File: src/rtl/pc_unit_if.sv
// Execute/step control bus between the core sequencer and the program-counter unit.
// The slave side is the PC unit; the master side is the core's decode/regfile stage.
interface pc_unit_if #(
    parameter int XLEN = 32
);
    logic            en;
    logic            phase_execute;
    logic            phase_step;
    logic [31:0]     i_instr;
    logic [XLEN-1:0] r_ra;
    logic [XLEN-1:0] r_rb;
    logic            trap_req;
    logic [XLEN-1:0] trap_vector;
    logic [XLEN-1:0] pc;
    logic [XLEN-1:0] r_data;
    logic            r_wen;
    logic            exc_misalign;
    logic [XLEN-1:0] exc_tval;
    logic            busy;

    modport master (
        output en, phase_execute, phase_step, i_instr, r_ra, r_rb, trap_req, trap_vector,
        input  pc, r_data, r_wen, exc_misalign, exc_tval, busy
    );

    modport slave (
        input  en, phase_execute, phase_step, i_instr, r_ra, r_rb, trap_req, trap_vector,
        output pc, r_data, r_wen, exc_misalign, exc_tval, busy
    );
endinterface

File: src/rtl/pc_unit.sv
// Program counter with RV32I/RV64I BRANCH/JAL/JALR resolution, alignment checking
// and a trap redirect path, sequenced by the core's execute/step strobes.
module pc_unit #(
    parameter int              XLEN         = 32,
    parameter logic [XLEN-1:0] RESET_VECTOR = '0,
    parameter int              IALIGN       = 32
) (
    input  logic     clk,
    input  logic     rst,
    pc_unit_if.slave bus
);
    typedef enum logic [1:0] {
        ST_READY   = 2'd0,
        ST_PENDING = 2'd1,
        ST_FAULT   = 2'd2
    } state_t;

    localparam logic [6:0] OP_BRANCH = 7'b1100011;
    localparam logic [6:0] OP_JAL    = 7'b1101111;
    localparam logic [6:0] OP_JALR   = 7'b1100111;

    // Low address bits that must be zero for a legal instruction target.
    localparam logic [XLEN-1:0] ALIGN_MASK = (IALIGN == 16) ? XLEN'(1) : XLEN'(3);

    state_t          state_reg, state_next;
    logic [XLEN-1:0] pc_reg, pc_next;
    logic [XLEN-1:0] next_pc_reg, next_pc_next;
    logic [XLEN-1:0] r_data_reg, r_data_next;
    logic            r_wen_reg, r_wen_next;
    logic            exc_reg, exc_next;
    logic [XLEN-1:0] tval_reg, tval_next;

    logic [6:0]      opcode;
    logic [2:0]      funct3;
    logic [XLEN-1:0] imm_b, imm_j, imm_i;
    logic            is_branch, is_jal, is_jalr, is_link;
    logic            cond, taken, misaligned;
    logic [XLEN-1:0] pc_plus4, target, trap_target;

    assign opcode = bus.i_instr[6:0];
    assign funct3 = bus.i_instr[14:12];

    assign imm_b = {{(XLEN-13){bus.i_instr[31]}}, bus.i_instr[31], bus.i_instr[7],
                    bus.i_instr[30:25], bus.i_instr[11:8], 1'b0};
    assign imm_j = {{(XLEN-21){bus.i_instr[31]}}, bus.i_instr[31], bus.i_instr[19:12],
                    bus.i_instr[20], bus.i_instr[30:21], 1'b0};
    assign imm_i = {{(XLEN-12){bus.i_instr[31]}}, bus.i_instr[31:20]};

    assign is_branch = (opcode == OP_BRANCH);
    assign is_jal    = (opcode == OP_JAL);
    assign is_jalr   = (opcode == OP_JALR) && (funct3 == 3'b000);
    assign is_link   = is_jal || is_jalr;

    always_comb begin
        cond = 1'b0;
        unique case (funct3)
            3'b000:  cond = (bus.r_ra == bus.r_rb);
            3'b001:  cond = (bus.r_ra != bus.r_rb);
            3'b100:  cond = ($signed(bus.r_ra) <  $signed(bus.r_rb));
            3'b101:  cond = ($signed(bus.r_ra) >= $signed(bus.r_rb));
            3'b110:  cond = (bus.r_ra <  bus.r_rb);
            3'b111:  cond = (bus.r_ra >= bus.r_rb);
            default: cond = 1'b0;
        endcase
    end

    assign taken    = (is_branch && cond) || is_link;
    assign pc_plus4 = pc_reg + XLEN'(4);

    always_comb begin
        target = pc_plus4;
        if (is_jal)
            target = pc_reg + imm_j;
        else if (is_jalr)
            target = (bus.r_ra + imm_i) & ~XLEN'(1);
        else if (is_branch && cond)
            target = pc_reg + imm_b;
    end

    assign misaligned  = |(target & ALIGN_MASK);
    assign trap_target = bus.trap_vector & ~ALIGN_MASK;

    // Pulse outputs default low every cycle; all other state holds unless updated.
    always_comb begin
        state_next   = state_reg;
        pc_next      = pc_reg;
        next_pc_next = next_pc_reg;
        r_data_next  = r_data_reg;
        tval_next    = tval_reg;
        r_wen_next   = 1'b0;
        exc_next     = 1'b0;
        if (!bus.en) begin
            state_next = state_reg;
        end else if (bus.trap_req) begin
            pc_next    = trap_target;
            state_next = ST_READY;
        end else begin
            unique case (state_reg)
                ST_READY: begin
                    if (bus.phase_execute) begin
                        if (taken && misaligned) begin
                            exc_next   = 1'b1;
                            tval_next  = target;
                            state_next = ST_FAULT;
                        end else begin
                            next_pc_next = target;
                            state_next   = ST_PENDING;
                            if (is_link) begin
                                r_data_next = pc_plus4;
                                r_wen_next  = 1'b1;
                            end
                        end
                    end
                end
                ST_PENDING: begin
                    if (bus.phase_step) begin
                        pc_next    = next_pc_reg;
                        state_next = ST_READY;
                    end
                end
                ST_FAULT: state_next = ST_FAULT;
                default:  state_next = ST_READY;
            endcase
        end
    end

    always_ff @(posedge clk) begin
        if (rst) begin
            state_reg   <= ST_READY;
            pc_reg      <= RESET_VECTOR;
            next_pc_reg <= RESET_VECTOR;
            r_data_reg  <= '0;
            r_wen_reg   <= 1'b0;
            exc_reg     <= 1'b0;
            tval_reg    <= '0;
        end else begin
            state_reg   <= state_next;
            pc_reg      <= pc_next;
            next_pc_reg <= next_pc_next;
            r_data_reg  <= r_data_next;
            r_wen_reg   <= r_wen_next;
            exc_reg     <= exc_next;
            tval_reg    <= tval_next;
        end
    end

    assign bus.pc           = pc_reg;
    assign bus.r_data       = r_data_reg;
    assign bus.r_wen        = r_wen_reg;
    assign bus.exc_misalign = exc_reg;
    assign bus.exc_tval     = tval_reg;
    assign bus.busy         = (state_reg != ST_READY);
endmodule

File: src/flat_wrapper.sv
// flat-port wrapper written by rule: the top's interface ports become plain ports
module pc_unit_flat 
#(
    parameter int              XLEN         = 32,
    parameter logic [XLEN-1:0] RESET_VECTOR = '0,
    parameter int              IALIGN       = 32
)
  (clk, rst, bus_en, bus_phase_execute, bus_phase_step, bus_i_instr, bus_r_ra, bus_r_rb, bus_trap_req, bus_trap_vector, bus_pc, bus_r_data, bus_r_wen, bus_exc_misalign, bus_exc_tval, bus_busy);
  pc_unit_if #(.XLEN(XLEN)) bus_i ();
  input  logic clk;
  input  logic rst;
  input wire logic [$bits(bus_i.en)-1:0] bus_en;
  input wire logic [$bits(bus_i.phase_execute)-1:0] bus_phase_execute;
  input wire logic [$bits(bus_i.phase_step)-1:0] bus_phase_step;
  input wire logic [$bits(bus_i.i_instr)-1:0] bus_i_instr;
  input wire logic [$bits(bus_i.r_ra)-1:0] bus_r_ra;
  input wire logic [$bits(bus_i.r_rb)-1:0] bus_r_rb;
  input wire logic [$bits(bus_i.trap_req)-1:0] bus_trap_req;
  input wire logic [$bits(bus_i.trap_vector)-1:0] bus_trap_vector;
  output wire logic [$bits(bus_i.pc)-1:0] bus_pc;
  output wire logic [$bits(bus_i.r_data)-1:0] bus_r_data;
  output wire logic [$bits(bus_i.r_wen)-1:0] bus_r_wen;
  output wire logic [$bits(bus_i.exc_misalign)-1:0] bus_exc_misalign;
  output wire logic [$bits(bus_i.exc_tval)-1:0] bus_exc_tval;
  output wire logic [$bits(bus_i.busy)-1:0] bus_busy;
  assign bus_i.en = bus_en;
  assign bus_i.phase_execute = bus_phase_execute;
  assign bus_i.phase_step = bus_phase_step;
  assign bus_i.i_instr = bus_i_instr;
  assign bus_i.r_ra = bus_r_ra;
  assign bus_i.r_rb = bus_r_rb;
  assign bus_i.trap_req = bus_trap_req;
  assign bus_i.trap_vector = bus_trap_vector;
  assign bus_pc = bus_i.pc;
  assign bus_r_data = bus_i.r_data;
  assign bus_r_wen = bus_i.r_wen;
  assign bus_exc_misalign = bus_i.exc_misalign;
  assign bus_exc_tval = bus_i.exc_tval;
  assign bus_busy = bus_i.busy;
  pc_unit #(.XLEN(XLEN), .RESET_VECTOR(RESET_VECTOR), .IALIGN(IALIGN)) u_core (.clk(clk), .rst(rst), .bus(bus_i));
endmodule
File: config.mk
export PLATFORM = asap7
export DESIGN_NAME = pc_unit_flat
export DESIGN_NICKNAME = d
export VERILOG_FILES = /design/src/rtl/pc_unit_if.sv /design/src/rtl/pc_unit.sv /design/src/flat_wrapper.sv
export SDC_FILE = /design/constraint.sdc
export NUM_CORES = 1
export LEC_CHECK = 0
export ABC_AREA = 1
export BUFFER_PORTS_ARGS = -buffer_cell BUFx2_ASAP7_75t_R
export CAP_MARGIN = 20
export CORE_MARGIN = 1
export CORE_UTILIZATION = 39
export CORNER = WC
export CTS_BUF_LIST = BUFx16f_ASAP7_75t_R
export DETAILED_ROUTE_END_ITERATION = 8
export GPL_TIMING_DRIVEN = 1
export HOLD_SLACK_MARGIN = 3.0
export PLACE_DENSITY_LB_ADDON = 0.3
export SLEW_MARGIN = 25
export SYNTH_ARGS = -nofsm -noshare
export SYNTH_HDL_FRONTEND = slang
export SYNTH_SLANG_ARGS = --single-unit
File: constraint.sdc
# times in ps, capacitances in fF
create_clock -name clk -period 1350 [get_ports clk]
set_input_delay 270 -clock clk [delete_from_list [all_inputs] [get_ports clk]]
set_output_delay 270 -clock clk [all_outputs]
set_load 1 [all_outputs]
==> results.md, run 1 <==
Route:
- In the routed design, unresolved DRC markers number 0.
- Wire segments on M4 add up to 539 um in the final route.
- The final layout contains routed wiring with a total length of 5650 um.
- The post-route M2 wirelength is 2150 um.
- The count of nets left with antenna violations once routing finished came out at 0.
- Before antenna repair, the detailed router went through 4 iterations.
- After detailed routing, the average wire length per cell comes to 2.38 um.
- The count of vias placed by the detailed router is 17000.
- After detailed routing, the number of vias per cell comes to 7.17.
- The initial DRC count is 212.
- The routed length on M3 is 2820 um.

Worst setup path:
- The slowest stage of the critical path belongs to the cell BUFx2.
- The critical path data required time is 1399 ps.
- The most common cell type on the critical path is AOI21x1.
- The worst setup path is launched from an input port.
- For the worst setup path, the data arrival time is 1073 ps.
- The critical path class is input port to flip-flop.
- The signal on the critical path passes through BUFx2 > XNOR2x2 > NAND2x1 > NOR2x1 > NAND2x1 > INVx1 > NAND2x1 > AOI21x1 > OAI21x1 > NAND2x1 > INVx1 > NOR2x1 > AOI21x1 > BUFx5 > AOI21x1 > AOI21x1 > NAND2x1 > AOI21x1 > BUFx2 > OAI21x1 > AOI21x1.
- Tracing the worst setup path back leads to its startpoint at bus_r_ra[14].
- The largest driver fanout on the critical path is 46.
- The category of the worst setup path capture point is a flip-flop.
- The stage delay of the slowest cell on the critical path is 109 ps.
- The startpoint of the worst-slack reg-to-reg timing path is u_core.bus.pc[2].

Final layout:
- The cell area after layout is 244 um2.
- The area of the multi-input gates is 159 um2.
- Fill cells in the final layout number 2926.
- The number of antenna diodes in the final layout is 0.
- At the end of the flow, the number of nets in the layout was 2324.
- Summing all flip-flop and latch instances after layout gives 38.5 um2.
- Of the cells placed in the final design, the portion with a size suffix greater than 1 is 34.6%.
- Relative to the synthesized area, the layout overhead comes to 10.8%.

GRT:
- Entering global routing, the biggest net connects 48 pins.
- Across every metal layer, demand over resource in global routing totals 10.1%.
- The total overflow left after global routing is 0.
- The number of global-route vias before repair is 15500.
- The global-route wire length before repair is 8510 um.

Timing:
- The headroom to the max-slew limit is 30.2%.
- The achievable clock frequency is 977 MHz.
- For the final routed database, the setup TNS stands at 0 ps.
- The final worst-path setup slack is 326 ps.
- Setup repair after global routing left no endpoint under its margin.
- The actual transition at the worst max-transition pin is 223 ps.
- In the finished design, the share of the clock period the worst path needs comes to 75.8%.
- The worst hold slack after final layout is 80.5 ps.
- Setup violations remaining at the end of the flow were counted as 0.
- Between clock sinks in the finished design, the worst skew comes to 9.08 ps.
- The number of max-slew violations in the final report was 0.
- The time the worst path needs with I/O delays and setup is 1024 ps.
- The hold violation count in the final report came to 0.

Job:
- The tool flagged a number of max-cap violations equal to 0.

Synthesis:
- By area the synthesized netlist is led by DFFHQNx1, OAI21x1, AOI21x1.
- In the synthesized netlist, the cells that appear most often are INVx1, NOR2x1, NAND2x1.
- The count of distinct cell types in the synthesized netlist is 35.
- Of all cell types, the one taking the most synthesized area is DFFHQNx1.
- Counting flops and latches in the post-synthesis netlist gives 132.
- The share of flip-flops with an asynchronous set or reset is 0%.
- The most used flip-flop cell after synthesis is DFFHQNx1.
- When the netlist entered floorplanning its net count stood at 2146.
- After synthesis, the largest area contributor takes up 17.5% of total cell area.
- The number of instances in the synthesized netlist is 2006.
- The most frequent cell after synthesis is INVx1.
- The synthesized area is 221 um2.
- The sequential cell area fraction in the yosys report is 17.5%.
- The total number of yosys warnings is 1.
- The mean instance size in the synthesized netlist is 0.110 um2.

Hold path:
- The worst hold path belongs to the class flip-flop to flip-flop.
- In this run the most critical hold path is launched from u_core.next_pc_reg[2].

Place:
- The quantity of I/O buffers inserted on ports is 230.
- The HPWL reported at the end of detailed placement is 4780 um.
- The congestion estimate from routability-driven global placement came to 0.598.
- The post-detailed-placement cell area is 236 um2.
- Before CTS, the worst setup slack after placement is 242 ps.

Power:
- The net switching power is 115 uW.
- Summed over all cells, the static leakage comes to 3060 nW.
- The power per cell area is 1440 mW/mm2.
- Across the VDD grid, the largest voltage drop is 1.32 mV.
- Sequential cells burn 28.3% of the power.
- Cell internal power was estimated by the tool at 233 uW.
- The final total power is 351 uW.
- Combinational logic is responsible for 35.7% of the overall power.
- The switching portion of total power is 32.9%.
- The share of total power dissipated in the clock network is 36.0%.

Clock network:
- Counting the buffers created by CTS gives 17.
- Post-CTS repair changed the size of 0 cells.
- Clock-pin slew was measured on the worst setup and hold paths at 17 ps.
- TritonCTS built the clock tree.
- The CTS H-tree depth is 4.
- In this run the deepest clock path goes through 2 buffers.
- The clock root buffer master is BUFx16f.
- The clock latency on the worst-skew pair is 86 ps.
- The post-CTS repair timing setup buffer count is 0.
- The number of clock sinks seen by CTS is 132.
- The number of buffers added to fix hold violations after cts is 0.

Outcome:
- The flow ran to the end, and the final reports show no timing, DRC or antenna violations.

Floorplan:
- The die covers 665 um2.
- From bottom edge to top edge, the die measures 25.8 um.
- Measured along the x axis, the die boundary spans 25.8 um.
- Row generation in the floorplan step produced 87 rows.
- Once the floorplan was initialized, standard cells occupied 39.6% of the core.
- In this run the count of I/O pins placed on the die edge is 233.
- The floorplan step defined a core boundary enclosing 557 um2.
power groups by stage:
| stage | combinational, mW | sequential (mW) | clock, mW |
|---|---|---|---|
| CTS | 0.125 | 0.0995 | 0.127 |
| global placement | 0.124 | 0.102 | 0 |
| global route | 0.131 | 0.0996 | 0.131 |
| floorplan | 0.106 | 0.101 | 0 |
| detailed placement | 0.125 | 0.102 | 0 |
| finish | 0.125 | 0.0995 | 0.126 |
cell families (layout without fill, tap and decap cells):
group,Yosys count,in the layout,synth area share [%]
AO/OA/AOI/OAI,646,646,31.5
XOR/XNOR,190,190,13.8
adder cells (fa/ha/maj),16,16,1.15
buffers and inverters,411,602,10.3
flip-flops,132,132,17.5
AND/OR/NAND/NOR,611,611,25.8
per-stage QoR:
stage                     utilization, %  instances
after CTS                           43.7       2366
after floorplan                        -       2006
after global routing                43.9       2371
final                               43.9       2371
after global placement              42.3       2332
after detailed placement            42.3       2334
worst max-delay path, delay by kind of cell:
family                    cells  cell delay, ps
buffers and inverters         5             274
AOI/OAI and AO/OA             8             248
and+or+nand+nor               7             199
xor gates and xnor gates      1              59
cell type report:
cell class / instances / share of cell area [%]
multi-input cells: 1463 / 65.3
flip-flops and latches: 132 / 15.8
repair buffers: 257 / 8.09
inverters: 313 / 5.68
clock buffers: 19 / 2.49
well taps: 174 / 2.08
clock inverters: 13 / 0.650
worst paths after layout:
kind,endpoint,slack [ps],depth (start not counted)
max reg2reg,u_core.next_pc_reg[31],485,20
min,u_core.next_pc_reg[2],80,1
min reg2reg,u_core.next_pc_reg[2],80,1
max,u_core.next_pc_reg[26],326,21
routing by layer:
layer  global-route usage, %  share of wire [%]  up-vias
M3                      21.4                 50      824
M5                      1.72                2.4        0
M4                      3.20                9.5      138
M1                         -                  -     6731
M6                         0                  0        0
M2                      22.4                 38     9308
M7                         0                  0        -
layout by cell type, fill, tap and decap left out, types with 112 or more instances in the layout:
cell and n:
INVx1 305, BUFx2 238, NOR2x1 192, NAND2x1 189
OAI21x1 178, AOI21x1 169, AO21x1 163, DFFHQNx1 132
AND2x2 131, OA21x2 112
No activity file was read; power rests on OpenSTA's default activity.
==> run 2, diff against run 1 <==
==> constraint.sdc (replaced) <==
# times in ps, capacitances in fF
create_clock -name clk -period 1015 [get_ports clk]
set_input_delay 203 -clock clk [delete_from_list [all_inputs] [get_ports clk]]
set_output_delay 203 -clock clk [all_outputs]
set_load 1 [all_outputs]
==> results.md, run 2 (synthesized netlist as in run 1, its figures left out) <==
Outcome:
- Status: finished, final reports clean (unchanged).

Clock network:
- The CTS H-tree depth was 4 (unchanged).
- The TritonCTS clock tree was built (unchanged).
- The clock slew seen by the registers of the worst setup and hold paths is 18 ps (was 17 ps).
- The count of cells resized by post-cts repair was 0 (unchanged).
- The number of CTS-inserted buffers is 17 (unchanged).
- The clock latency on the worst-skew pair is 84 ps (was 86 ps).
- The number of buffers added to fix hold violations after cts was 0 (unchanged).
- The post-CTS repair timing setup buffer count is 0 (unchanged).
- The clock root buffer master was BUFx16f (unchanged).
- The largest buffer count on any clock path is 2 (unchanged).
- The number of clock sinks seen by CTS is 132 (unchanged).

Timing:
- Setup repair after global routing missed its margin: false (unchanged).
- The hold violation count in the final report is 0 (unchanged).
- The sum of negative setup slack is 0 ps (unchanged).
- The number of max-slew violations in the final report is 0 (unchanged).
- The actual transition at the worst max-transition pin was 243 ps (was 223 ps).
- The headroom to the max-slew limit is 24.0% (was 30.2%).
- The setup clock skew after layout was 8.04 ps (was 9.08 ps).
- The setup violation total in the final timing report is 0 (unchanged).
- The time the worst path needs with I/O delays and setup is 889 ps.
- Timing would allow up to 1130 MHz.
- The post-route clock period utilization is 87.6%.
- The final worst-path setup slack came to 126 ps (was 326 ps).

Hold path:
- The worst hold-check path type is flip-flop to flip-flop (unchanged).

Route:
- The initial DRC count is 213 (was 212).
- The DRC violations left is 0 (unchanged).
- The count of TritonRoute iterations in the first routing pass is 4 (unchanged).
- The sum of routed wire length over all layers is 5620 um (was 5650 um).
- The number of nets with antenna violations after detailed routing is 0 (unchanged).
- The count of vias placed by the detailed router is 16900 (was 17000).
- The via-per-instance ratio is 7.12 (was 7.17).
- The wire length per cell is 2.37 um (was 2.38 um).

GRT:
- The number of global-route vias before repair is 15600 (was 15500).
- The total routing usage reported by global routing is 10.1% (about the same).
- The largest net degree at the start of global routing is 57 (was 48).
- The global-route wire length before repair is 8550 um (was 8510 um).
- The total congestion overflow after global routing came to 0 (unchanged).

Floorplan:
- The height of the chip is 25.8 um (unchanged).
- The area of the placeable core came to 557 um2 (unchanged).
- The die boundary width was 25.8 um (unchanged).
- The total number of placement rows came to 87 (unchanged).
- The area of the die is 665 um2 (unchanged).
- The effective utilization at floorplan came to 39.6% (unchanged).
- The total I/O pin count is 233 (unchanged).

Final layout:
- The area of the multi-input gates came to 159 um2 (unchanged).
- Most frequent cells in the layout: INVx1, BUFx2, NOR2x1 (unchanged).
- The post-synthesis to final-layout area growth is 11.0% (was 10.8%).
- The end-of-flow core utilization was 43.9% (about the same).
- The fraction of layout instances using a drive strength above 1 is 34.7% (was 34.6%).
- The antenna cell count is 0 (unchanged).
- The register cell area after layout came to 38.5 um2 (unchanged).
- The leading cell type in the layout, fill and taps excluded is INVx1 (unchanged).
- The number of nets in the layout is 2326 (was 2324).
- The cell area after layout is 245 um2 (was 244 um2).
- The filler cell count in the final layout is 2955 (was 2926).

Job:
- The max-capacitance violation count is 0 (unchanged).

Place:
- The HPWL reported at the end of detailed placement is 4790 um (was 4780 um).
- The global placement routability congestion came to 0.602 (was 0.598).
- The minimum setup slack after placement is 45.1 ps (was 242 ps).
- The quantity of I/O buffers inserted on ports came to 230 (unchanged).
- The post-detailed-placement cell area came to 236 um2 (about the same).

Worst setup path:
- The largest driver fanout on the critical path is 3 (was 46).
- The critical path class is input port to flip-flop (unchanged).
- The critical path data required time was 1068 ps (was 1399 ps).
- The kind of start point of the critical path is an input port (unchanged).
- The category of the worst setup path capture point is a flip-flop (unchanged).
- The data arrival time of the critical path was 941 ps (was 1073 ps).

Power:
- The leakage dissipation was 3070 nW (was 3060 nW).
- The power per cell area is 1940 mW/mm2 (was 1440 mW/mm2).
- The final total power is 475 uW (was 351 uW).
- The worst vdd rail ir drop is 1.53 mV (was 1.32 mV).
## run 2: worst paths after layout
path                              start                      end  slack (ps)  cells after the start
setup / recovery         bus_i_instr[8]  u_core.bus.exc_tval[31]         126                     22
hold / removal    u_core.next_pc_reg[2]    u_core.next_pc_reg[2]          81                      1
setup reg to reg       u_core.bus.pc[2]  u_core.bus.exc_tval[31]         158                     20
hold reg to reg   u_core.next_pc_reg[2]    u_core.next_pc_reg[2]          81                      1
## run 2: through the flow
| step | hold slack (ps) | instances |
|---|---|---|
| finish | 80.9 | 2373 |
| CTS | 81.7 | 2371 |
| global route | 83.9 | 2373 |
| global placement | 80.9 | 2337 |
| detailed placement | 81.7 | 2339 |
| floorplan | 79.1 | 2006 |
## run 2: worst max-delay path, cell delays in order
cell and delay [ps]:
BUFx2 28, INVx1 23, NOR2x1 39, FAx1 42
INVx1 30, FAx1 35, INVx1 41, FAx1 54
INVx1 29, AOI21x1 37, OAI21x1 35, AOI21x1 43
OAI21x1 31, AOI21x1 36, OAI21x1 23, XOR2x2 52
OAI21x1 16, NOR2x1 26, AOI21x1 19, OAI21x1 38
NOR2x1 35, NOR2x1 20
## run 2: final cells by class
type                       instances  share of cell area (%)
clock buffer                      21                    2.75
clock inverter                    11                   0.566
timing repair buffer             259                    8.06
tap                              174                    2.07
multi-input combinational       1463                    65.2
inverter                         313                    5.67
sequential                       132                    15.7
## run 2: where the power goes
group	total [mW]	switching (mW)	leakage, nW	internal, mW
registers	0.132	0.00458	341	0.127
logic	0.165	0.0858	2560	0.0765
clock network	0.178	0.0627	164	0.115
## run 2: metal layers
metal	vias up	track usage, %	routed length (um)
M2	9207	22.7	2150
M4	145	3.11	507
M3	798	21.1	2780
M6	0	0	0
M7	-	0	0
M1	6735	-	-
M5	0	2.01	176
==> run 3, diff against run 2 <==
==> constraint.sdc (replaced) <==
# times in ps, capacitances in fF
create_clock -name clk -period 824 [get_ports clk]
set_input_delay 164.8 -clock clk [delete_from_list [all_inputs] [get_ports clk]]
set_output_delay 164.8 -clock clk [all_outputs]
set_load 1 [all_outputs]
==> results.md, run 3 (synthesized netlist as in run 1, its figures left out) <==
Outcome:
- Status: finished, final reports clean (unchanged).

Final layout:
- Most frequent cells in the layout: BUFx2, INVx1, NOR2x1 (was INVx1, BUFx2, NOR2x1).
- The antenna cell count is 0 (unchanged).
- The post-synthesis to final-layout area growth is 15.6% (was 11.0%).
- The number of nets in the layout is 2439 (was 2326).
- The leading cell type in the layout, fill and taps excluded is BUFx2 (was INVx1).
- The fraction of layout instances using a drive strength above 1 is 37.9% (was 34.7%).

Floorplan:
- The die boundary width is 25.8 um (unchanged).
- The area of the die was 665 um2 (unchanged).
- The effective utilization at floorplan is 39.6% (unchanged).
- The total number of placement rows came to 87 (unchanged).
- The area of the placeable core is 557 um2 (unchanged).
- The height of the chip is 25.8 um (unchanged).
- The total I/O pin count was 233 (unchanged).

Hold path:
- The launch instance of the worst min-delay path is u_core.next_pc_reg[2] (unchanged).
- The endpoint of the worst hold-timing path was u_core.next_pc_reg[2] (unchanged).
- The depth of the worst hold-timing path was 1 (unchanged).
- The worst hold-check path type is flip-flop to flip-flop (unchanged).

Timing:
- The setup violation total in the final timing report is 0 (unchanged).
- Timing would allow up to 1270 MHz.
- The number of max-slew violations in the final report is 0 (unchanged).
- Setup repair after global routing missed its margin: false (unchanged).
- The headroom to the max-slew limit is 33.1% (was 24.0%).
- The worst hold slack after final layout was 81.4 ps (was 80.9 ps).
- For the finished layout, the period the worst path requires is 788 ps.
- The hold violation count in the final report is 0 (unchanged).
- The actual transition at the worst max-transition pin is 214 ps (was 243 ps).
- The setup clock skew after layout was 9.00 ps (was 8.04 ps).
- The final critical path takes up 95.7% of the cycle.

GRT:
- The total routing usage reported by global routing is 10.3% (was 10.1%).
- The total congestion overflow after global routing is 0 (unchanged).
- The number of global-route vias before repair was 16100 (was 15600).
- The global-route wire length before repair is 8700 um (was 8550 um).
- The largest net degree at the start of global routing is 53 (was 57).

Worst setup path:
- The critical path class is input port to flip-flop (unchanged).
- The critical path data required time was 880 ps (was 1068 ps).
- The cell class contributing the biggest share of worst-path delay was compound AO/OA/AOI/OAI gates (unchanged).
- The largest driver fanout on the critical path was 3 (unchanged).
- The most common cell type on the critical path was OAI21x1 (unchanged).
- The data arrival time of the critical path is 844 ps (was 941 ps).
- The startpoint of the worst-slack reg-to-reg timing path is u_core.bus.pc[2] (unchanged).
- The worst flop-to-flop path endpoint is u_core.next_pc_reg[31] (was u_core.bus.exc_tval[31]).
- The kind of start point of the critical path is an input port (unchanged).
- The worst-path cell with the longest stage delay is XOR2x2 (was FAx1).
- The critical path buffer and inverter count was 5 (unchanged).
- The logic depth of the worst register-to-register path is 20 (unchanged).
- Critical-path cell list: BUFx2 > INVx1 > NOR2x1 > FAx1 > INVx1 > FAx1 > INVx1 > FAx1 > INVx1 > AOI21x1 > OAI21x1 > AOI21x1 > OAI21x1 > AOI21x1 > OAI21x1 > XOR2x2 > OAI21x1 > NOR2x1 > AOI21x1 > OAI21x1 > NOR2x1 > NOR2x1 (unchanged).
- The slack of the worst reg-to-reg path was 51 ps (was 158 ps).
- The stage delay of the slowest cell on the critical path was 55 ps (was 54 ps).
- The category of the worst setup path capture point is a flip-flop (unchanged).

Power:
- The leakage dissipation is 3260 nW (was 3070 nW).
- The final total power is 593 uW (was 475 uW).
- The net switching power is 195 uW (was 153 uW).
- The part of the total power dissipated in combinational logic is 35.8% (was 34.7%).
- The relative contribution of sequential cells to total power came to 27.4% (was 27.8%).
- The cell internal power dissipation came to 395 uW (was 318 uW).
- The power per cell area was 2330 mW/mm2 (was 1940 mW/mm2).
- The clock network power share came to 36.8% (was 37.4%).
- The worst vdd rail ir drop is 2.48 mV (was 1.53 mV).
- The switching portion of total power is 32.8% (was 32.3%).

Route:
- The count of vias placed by the detailed router came to 17200 (was 16900).
- The via-per-instance ratio is 6.93 (was 7.12).
- The sum of routed wire length over all layers is 5730 um (was 5620 um).
- The initial DRC count is 221 (was 213).
- The routed length on M4 came to 593 um (was 507 um).
- The count of TritonRoute iterations in the first routing pass came to 5 (was 4).
- The routed length on M3 was 2870 um (was 2780 um).
- The wire length per cell is 2.30 um (was 2.37 um).
- The number of nets with antenna violations after detailed routing is 0 (unchanged).
- The DRC violations left came to 0 (unchanged).
- The post-route M2 wirelength came to 2100 um (was 2150 um).

Place:
- The quantity of I/O buffers inserted on ports is 230 (unchanged).
- The HPWL reported at the end of detailed placement came to 4880 um (was 4790 um).
- The global placement routability congestion is 0.597 (was 0.602).

Clock network:
- The number of clock sinks seen by CTS is 132 (unchanged).
- The TritonCTS clock tree is built (unchanged).
- The number of CTS-inserted buffers came to 17 (unchanged).
- The clock latency on the worst-skew pair came to 85 ps (was 84 ps).
- The CTS H-tree depth is 4 (unchanged).
- The post-CTS repair timing setup buffer count is 0 (unchanged).
- The count of cells resized by post-cts repair came to 0 (unchanged).
- The number of buffers added to fix hold violations after cts is 0 (unchanged).
- The clock root buffer master is BUFx16f (unchanged).
- The largest buffer count on any clock path is 2 (unchanged).
- The clock slew seen by the registers of the worst setup and hold paths was 17 ps (was 18 ps).

Job:
- The max-capacitance violation count came to 0 (unchanged).
run 3: worst max-delay path by stage:
stage                               from                       to  slack [ps]  cells past startpoint
after CTS                 bus_i_instr[8]   u_core.next_pc_reg[31]          43                     22
after global routing      bus_i_instr[8]  u_core.bus.exc_tval[27]           3                     21
after global placement    bus_i_instr[8]   u_core.next_pc_reg[31]         -40                     22
after floorplan             bus_r_ra[24]  u_core.bus.exc_tval[29]          25                     20
final                     bus_i_instr[8]   u_core.next_pc_reg[31]          36                     22
after detailed placement  bus_i_instr[8]   u_core.next_pc_reg[31]         -43                     22
run 3: per-layer routing:
layer,share of wire (%),global-route usage (%),vias to the layer above
M6,0,0,0
M3,50,21.9,854
M5,2.9,1.98,0
M4,10,3.19,146
M2,37,22.8,9258
M1,-,-,6960
M7,0,0,-
run 3: through the flow:
step,setup WS [ps],setup TNS (ps),util (%),std cells,instance area (um2)
3_3_place_gp,-40.1,-1996,44.0,2446,245
2_1_floorplan,24.7,0,-,2006,221
4_1_cts,42.9,0,45.5,2478,253
3_5_place_dp,-43.3,-2357,44.0,2446,245
6_report,35.7,0,45.8,2486,255
5_1_grt,2.65,0,45.8,2486,255
run 3: final cells by class:
cell class / instances / area [um2]
inverters: 313 / 13.9
clock inverters: 12 / 2.08
multi-input cells: 1463 / 159
well taps: 174 / 5.07
fillers: 2891 / 302
flip-flops and latches: 132 / 38.5
repair buffers: 372 / 29.6
clock buffers: 20 / 6.42
run 3: power groups by stage:
stage          registers (mW)  clock network [mW]  logic (mW)
4_1_cts                 0.163               0.219       0.212
5_1_grt                 0.163               0.224       0.222
3_3_place_gp            0.167                   0       0.209
6_report                0.163               0.218       0.212
2_1_floorplan           0.165                   0       0.172
3_5_place_dp            0.167                   0       0.211
